File: src/rtl/coord_stack.sv
// coord_stack: LIFO of (x,y) coordinate pairs with a registered pop port,
// a combinational top-of-stack view and one-cycle overflow/underflow pulses.
module coord_stack #(
  parameter  int XW    = 4,
  parameter  int YW    = 4,
  parameter  int DEPTH = 16,
  localparam int CW    = $clog2(DEPTH + 1)
) (
  input  logic          clk,
  input  logic          rst,
  input  logic          clear,
  input  logic          push,
  input  logic          pop,
  input  logic [XW-1:0] x_in,
  input  logic [YW-1:0] y_in,
  output logic [XW-1:0] x_out,
  output logic [YW-1:0] y_out,
  output logic          out_valid,
  output logic [XW-1:0] top_x,
  output logic [YW-1:0] top_y,
  output logic [CW-1:0] count,
  output logic          empty,
  output logic          full,
  output logic          overflow,
  output logic          underflow
);

  localparam int AW = $clog2(DEPTH);
  localparam int EW = XW + YW;

  typedef enum logic [2:0] {
    CMD_IDLE,
    CMD_CLEAR,
    CMD_SWAP,   // push and pop together
    CMD_PUSH,
    CMD_POP
  } cmd_e;

  logic [EW-1:0] mem [DEPTH];

  cmd_e          cmd;
  logic [AW-1:0] top_idx;
  logic [EW-1:0] top_entry;

  logic [CW-1:0] count_nx;
  logic [XW-1:0] x_out_nx;
  logic [YW-1:0] y_out_nx;
  logic          out_valid_nx;
  logic          overflow_nx;
  logic          underflow_nx;
  logic          wr_en;
  logic [AW-1:0] wr_idx;

  assign empty   = (count == '0);
  assign full    = (count == CW'(DEPTH));
  assign top_idx = AW'(count - CW'(1));

  // Top-of-stack view; the slot is only meaningful while non-empty.
  always_comb begin
    top_entry = mem[top_idx];
    top_x     = empty ? '0 : top_entry[EW-1:YW];
    top_y     = empty ? '0 : top_entry[YW-1:0];
  end

  // Command priority: clear, then push+pop, then push, then pop.
  always_comb begin
    if (clear)            cmd = CMD_CLEAR;
    else if (push && pop) cmd = CMD_SWAP;
    else if (push)        cmd = CMD_PUSH;
    else if (pop)         cmd = CMD_POP;
    else                  cmd = CMD_IDLE;
  end

  // Next-state decode for count, pop port, flags and the memory write.
  always_comb begin
    // NOTE: every output gets a default first so no path can infer a latch.
    count_nx     = count;
    x_out_nx     = x_out;
    y_out_nx     = y_out;
    out_valid_nx = 1'b0;
    overflow_nx  = 1'b0;
    underflow_nx = 1'b0;
    wr_en        = 1'b0;
    wr_idx       = top_idx;
    unique case (cmd)
      CMD_CLEAR: count_nx = '0;
      CMD_SWAP: begin
        out_valid_nx = 1'b1;
        if (empty) begin
          // Nothing stored: the pushed pair passes straight through.
          x_out_nx = x_in;
          y_out_nx = y_in;
        end else begin
          // Old top leaves, new pair replaces it in the same slot.
          x_out_nx = top_entry[EW-1:YW];
          y_out_nx = top_entry[YW-1:0];
          wr_en    = 1'b1;
          wr_idx   = top_idx;
        end
      end
      CMD_PUSH: begin
        if (full) begin
          overflow_nx = 1'b1;
        end else begin
          wr_en    = 1'b1;
          wr_idx   = AW'(count);
          count_nx = count + CW'(1);
        end
      end
      CMD_POP: begin
        if (empty) begin
          underflow_nx = 1'b1;
        end else begin
          x_out_nx     = top_entry[EW-1:YW];
          y_out_nx     = top_entry[YW-1:0];
          out_valid_nx = 1'b1;
          count_nx     = count - CW'(1);
        end
      end
      default: ;
    endcase
  end

  // Control and output registers with asynchronous reset.
  always_ff @(posedge clk or posedge rst) begin
    // NOTE: sequential state uses non-blocking assignments so every register
    // samples the pre-edge values regardless of statement order.
    if (rst) begin
      count     <= '0;
      x_out     <= '0;
      y_out     <= '0;
      out_valid <= 1'b0;
      overflow  <= 1'b0;
      underflow <= 1'b0;
    end else begin
      count     <= count_nx;
      x_out     <= x_out_nx;
      y_out     <= y_out_nx;
      out_valid <= out_valid_nx;
      overflow  <= overflow_nx;
      underflow <= underflow_nx;
    end
  end

  // Entry storage; writes are suppressed while reset is held.
  always_ff @(posedge clk) begin
    // NOTE: the memory has no reset; stale slots are unreachable once count is 0.
    if (wr_en && !rst) mem[wr_idx] <= {x_in, y_in};
  end

endmodule

File: config.mk
export PLATFORM = asap7
export DESIGN_NAME = coord_stack
export DESIGN_NICKNAME = d
export VERILOG_FILES = /design/src/rtl/coord_stack.sv
export SDC_FILE = /design/constraint.sdc
export NUM_CORES = 1
export LEC_CHECK = 0
export BUFFER_PORTS_ARGS = -buffer_cell BUFx2_ASAP7_75t_R
export CAP_MARGIN = 40
export CORE_MARGIN = 1
export CORE_UTILIZATION = 47
export CORNER = BC
export DETAILED_ROUTE_END_ITERATION = 7
export GPL_TIMING_DRIVEN = 0
export PLACE_DENSITY_LB_ADDON = 0.08
export SYNTH_ARGS = -nofsm -noshare
export SYNTH_HDL_FRONTEND = slang
export SYNTH_SLANG_ARGS = --single-unit
File: constraint.sdc
# times in ps, capacitances in fF
create_clock -name clk -period 320 [get_ports clk]
set_clock_uncertainty 20 [all_clocks]
set_input_delay 96 -clock clk [delete_from_list [all_inputs] [get_ports clk]]
set_output_delay 96 -clock clk [all_outputs]
set_load 0.5 [all_outputs]
==> reports/qor.txt, run 1 <==
GRT overflow = 0
Minimum clock period = 398.5 ps
Adder-cell share of the synthesized area = 0
Synth warn = 1
Syn-to-layout area delta = 15.19%
WHS = 24.68 ps
Syn_area_per_cell = 0.1305 sq um
Total track usage = 0.1166
Final Hold Viols = 0
Cell Pwr Density = 31390 mW/mm^2
Worst path slowest cell = DFFASRHQNx1
Routed Antenna Nets = 0
Max H-tree Level = 4
Worst-path fanout max = 8
First-pass GRT wire length = 4050 um
Hold_buf cts = 0
Largest net degree at the start of global routing = 19
Crit path buf inv count = 3
XOR/XNOR Fraction of Synth Area = 0.007699
N_diodes = 0
Max IR drop VDD = 7.573 mV
Crit path DAT = 282 ps
DP Wirelength = 1959 um
Worst Path Required = 204 ps
Slew Viols, Final = 0
Vias in the first global route = 6905
Site row count = 54
Die Area = 285.1 sq um
Via count = 7950
Crit Path Class = reg -> out
Top Ports = 39
Fill cells = 1160
Wirelength per Cell = 2.734 um
RSZ-0062 raised after global routing = yes
TritonCTS clock tree = built
P_leak = 0.08171 uW
Die X = 16.89 um
Core box area = 216.5 sq um
Compound-gate portion of the synthesized area = 0.2674
Cell Chain, Critical Path = BUFx6f, BUFx12f, AND2x2, AO21x1, OA222x2, OA21x2, AOI21x1, AND2x2, BUFx3
Commonest non-fill, non-tap cells in the layout = DFFHQNx1, AO21x1, INVx1, NAND2x1, OA21x2
# setup viols final = 10
Overall power = 3766 uW
Clk Latency, worst-skew pair = 64 ps
Clock Path Buffers = 2
DRT iter0 DRCs = 155
Maxcap violations = 0
Sequential fraction of the synthesis area = 0.4166
Most common cell after layout, fill and taps aside = DFFHQNx1
Simple-gate portion of the synthesized area = 0.2076
Synthesis-stage register bit count = 144
Worst setup EP type = output port
Clock Pin Slew Worst Setup and Hold Paths = 13 ps
Fin crit share = 1.245
Worst Slack Setup Final = -78.47 ps
Effective utilization at floorplan = 0.4811
Startpoint Class = register
Failing checks = setup timing
CTS Sinks = 144
Drt first pass iters = 4
Vias per cell = 7.910
CP dominant cell by count = AND2x2
Status = finished, violations left
Buffers added on ports = 29
Final nets = 898
Routed WL = 2748 um
Placer Congestion = 0.6074
Type of the most critical hold path = reg -> reg
Max Clock Freq = 2510 MHz
Netlist cell types = 37
DIE HEIGHT = 16.89 um
Post-Syn Area = 104.2 sq um
Worst slew pin tran = 110.5 ps
CTS Buf Count = 17
DRC violations left = 0
Share of cells above drive strength 1 = 0.3757
Worst path top cell family by delay = compound AO/OA/AOI/OAI gates
Root Driver = BUFx4
Crit path largest cell delay = 54 ps
Largest family of logic cells by synthesized area = compound AO/OA/AOI/OAI gates
Slew margin rel. = 0.6546
Mapped Cells = 798
-- cells by family after synthesis --
kind of cell    count (synthesis)
simple gates                  239
flops                         144
buf+inv                       155
xor+xnor                        5
compound gates                254
other cells                     1
-- metal layers --
| layer | track usage | up-vias | routed length [um] |
|---|---|---|---|
| M1 | - | 2914 | - |
| M2 | 0.2873 | 4427 | 1115 |
| M3 | 0.2295 | 569 | 1308 |
| M4 | 0.03174 | 40 | 286 |
| M5 | 0.01958 | 0 | 37 |
| M6 | 0 | 0 | 0 |
| M7 | 0 | - | 0 |
-- final cells by class --
type | instances | area (sq um) | share of cell area
repair buffers | 53 | 4.476 | 0.03731
inverters | 89 | 4.010 | 0.03342
clock buffers | 23 | 4.622 | 0.03852
multi-input cells | 499 | 51.31 | 0.4276
clock inverters | 8 | 0.9914 | 0.008263
tie cells | 16 | 0.6998 | 0.005833
well taps | 108 | 3.149 | 0.02625
plain buffers | 65 | 7.334 | 0.06113
flip-flops and latches | 144 | 43.39 | 0.3616
-- synth_stat cells, drive strengths merged --
cell type	instances	area, sq um
AOI22	1	0.1458
OR5	6	0.6998
DFFASRHQN	16	6.065
NOR3	1	0.2916
OA222	10	1.750
TIEHI	1	0.04374
AND4	8	0.8165
AO32	9	1.050
OR2	1	0.08748
OR3	15	1.312
NOR2	3	0.2624
AND3	68	5.949
OR4	10	1.035
AO222	7	1.225
AOI21	6	0.6998
AO22	4	0.5249
XNOR2	5	0.8019
DFFHQN	128	37.32
AND2	46	4.024
OA21	72	7.348
AO21	99	8.661
AO221	3	0.4374
OAI22	3	0.4374
BUF	66	6.459
INV	89	3.995
NAND2	81	7.144
OA22	31	4.520
OAI21	6	0.6998
OA211	3	0.3499
-- registers in the layout (all words and copies together) (netlist names) --
name       flops
y_out          4
mem          128
x_out          4
count          5
underflow      1
out_valid      1
overflow       1
-- tightest hold or removal path, cell delays in order, from the launching register on --
cell and delay, ps:
DFFHQNx1 38, NAND2x1 7, OA21x2 11
-- path summary, 6_finish.rpt --
check / end / slack [ps] / cells after the start / start
min in group asynchronous: y_out[3] / 46 / 2 / rst
hold reg to reg: mem[12][4] / 25 / 2 / mem[12][4]
max in group asynchronous: count[4] / 209 / 2 / rst
setup reg to reg: mem[15][3] / 7 / 12 / count[1]
setup / recovery: top_y[1] / -78 / 9 / count[1]
hold / removal: mem[12][4] / 25 / 2 / mem[12][4]
-- per-stage QoR --
| step | utilization | cells | TNS, ps | worst slack (ps) | cell area, sq um |
|---|---|---|---|---|---|
| detailed placement | 0.5086 | 950 | -542.5 | -36.66 | 110.1 |
| floorplan | - | 813 | 0 | 4.625 | 104.8 |
| CTS | 0.5474 | 994 | -637.2 | -76.40 | 118.5 |
| global placement | 0.5086 | 950 | -508.1 | -36.45 | 110.1 |
| finish | 0.5541 | 1005 | -645.3 | -78.47 | 120.0 |
| global route | 0.5541 | 1005 | -731.8 | -85.71 | 120.0 |
-- report_power, final --
group / switching [uW] / internal (uW)
clock: 295 / 419
combinational: 765 / 909
sequential: 190 / 1190
-- repair_timing --
action                     in CTS  in global routing
cloned                          3                  1
setup endpoints to repair       9                 18
pin swaps                      21                 18
setup buffers                  10                 11
resized for setup              44                 14
(Power assumes the default switching activity.)
==> run 2: changes to the inputs <==
--- a/config.mk
+++ b/config.mk
@@ -11,7 +11,6 @@
 export CORE_UTILIZATION = 47
 export CORNER = BC
 export DETAILED_ROUTE_END_ITERATION = 7
-export GPL_TIMING_DRIVEN = 0
 export PLACE_DENSITY_LB_ADDON = 0.08
 export SYNTH_ARGS = -nofsm -noshare
 export SYNTH_HDL_FRONTEND = slang
==> constraint.sdc (replaced) <==
# times in ps, capacitances in fF
create_clock -name clk -period 455 [get_ports clk]
set_clock_uncertainty 20 [all_clocks]
set_input_delay 136.5 -clock clk [delete_from_list [all_inputs] [get_ports clk]]
set_output_delay 136.5 -clock clk [all_outputs]
set_load 0.5 [all_outputs]
==> reports/qor.txt, run 2 (same netlist as run 1, synthesis figures left out) <==
Commonest non-fill, non-tap cells in the layout = DFFHQNx1, AO21x1, INVx1, NAND2x1, OA21x2
Status = finished, final reports clean
Number of flip-flops in the largest register = 128
Crit Path Class = reg -> out
N_diodes = 0
Wirelength per Cell = 2.512 um
DP Cell Count = 902
Slew margin rel. = 0.6378
Largest Register = mem
Routed M4 length = 237 um
Effective utilization at floorplan = 0.4811
Syn-to-layout area delta = 8.524%
# setup viols final = 0
GRT overflow = 0
DRT M2 WL = 983 um
Placer Congestion = 0.5656
Cell Pwr Density = 22870 mW/mm^2
Vias per cell = 7.857
Minimum clock period = 448.3 ps
Buffers added on ports = 38
Maxcap violations = 0
Routed Antenna Nets = 0
Startpoint Class = register
Root Driver = BUFx4
CTS Buf Count = 17
Most common cell after layout, fill and taps aside = DFFHQNx1
Via count = 7401
DRC violations left = 0
Type of the most critical hold path = reg -> reg
Max H-tree Level = 4
Hold_buf cts = 0
Worst-path fanout max = 39
DP Wirelength = 1600 um
Top Ports = 39
Util after Layout = 0.5221
Worst setup EP type = output port
Crit path DAT = 292 ps
TritonCTS clock tree = built
Non-filler cells, final = 942
Clk Latency, worst-skew pair = 68 ps
Routed WL = 2366 um
Max IR drop VDD = 6.135 mV
Total track usage = 0.1017
P_leak = 0.07037 uW
Largest regs = mem x128, count x5
Core box area = 216.5 sq um
First-pass GRT wire length = 3624 um
DIE HEIGHT = 16.89 um
Vias in the first global route = 6610
Final nets = 834
Die Area = 285.1 sq um
Clock Pin Slew Worst Setup and Hold Paths = 14 ps
M3 WL = 1116 um
Worst slew pin tran = 115.9 ps
Max Clock Freq = 2231 MHz
Site row count = 54
Share of cells above drive strength 1 = 0.3261
Clock Path Buffers = 2
Largest net degree at the start of global routing = 40
Placed Area = 105.2 sq um
Worst Path Required = 299 ps
Drt first pass iters = 4
Final Hold Viols = 0
Final Instance Area = 113.0 sq um
Die X = 16.89 um
Fin crit share = 0.9853
DRT iter0 DRCs = 152
CTS Sinks = 144
Setup TNS = 0 ps
Slew Viols, Final = 0
Overall power = 2585 uW
-- run 2: stage by stage --
| step | setup slack [ps] | hold slack [ps] |
|---|---|---|
| 4_1_cts | -0.6395 | 24.37 |
| 3_5_place_dp | 46.13 | 23.65 |
| 2_1_floorplan | 89.98 | 22.99 |
| 5_1_grt | -3.922 | 25.26 |
| 6_report | 6.680 | 24.38 |
| 3_3_place_gp | 49.82 | 23.88 |
-- run 2: worst paths after layout --
path | end | depth (start not counted) | from | slack, ps
min | mem[12][4] | 2 | mem[12][4] | 24
max | top_y[3] | 7 | count[1] | 7
max reg2reg | mem[7][0] | 9 | count[0] | 95
max in group asynchronous | count[4] | 3 | rst | 311
min in group asynchronous | x_out[2] | 3 | rst | 82
min reg2reg | mem[12][4] | 2 | mem[12][4] | 24
-- run 2: cell type report --
cell class,instances,area [sq um]
clock buffers,23,5.424
inverters,89,4.010
flip-flops and latches,144,43.39
clock inverters,9,1.531
fillers,1120,103.5
multi-input cells,498,50.29
repair buffers,55,4.549
well taps,108,3.149
tie cells,16,0.6998
-- run 2: power by group --
part / total, uW / internal, uW / switching (uW)
sequential: 959 / 836 / 124
combinational: 1050 / 557 / 491
clock: 578 / 358 / 220
-- run 2: repair_timing --
item / in CTS / in global routing
gates resized for setup: 2 / 3
setup buffers: 2 / 6
pin swaps: 0 / 1
setup endpoints to repair: 8 / 8
-- run 2: metal layers --
| layer | global-route usage | share of wire | vias to the layer above |
|---|---|---|---|
| M5 | 0.01943 | 0.012 | 0 |
| M1 | - | - | 2787 |
| M7 | 0 | 0 | - |
| M6 | 0 | 0 | 0 |
| M2 | 0.2526 | 0.42 | 4088 |
| M4 | 0.02373 | 0.10 | 50 |
| M3 | 0.1999 | 0.47 | 476 |
-- run 2: worst max-delay path: stages, from the launching register on --
cell	delay, ps
DFFASRHQNx1	49
BUFx10	25
AND3x2	39
XNOR2x2	41
AO21x1	22
OAI22x1	14
AND2x2	18
BUFx2	12
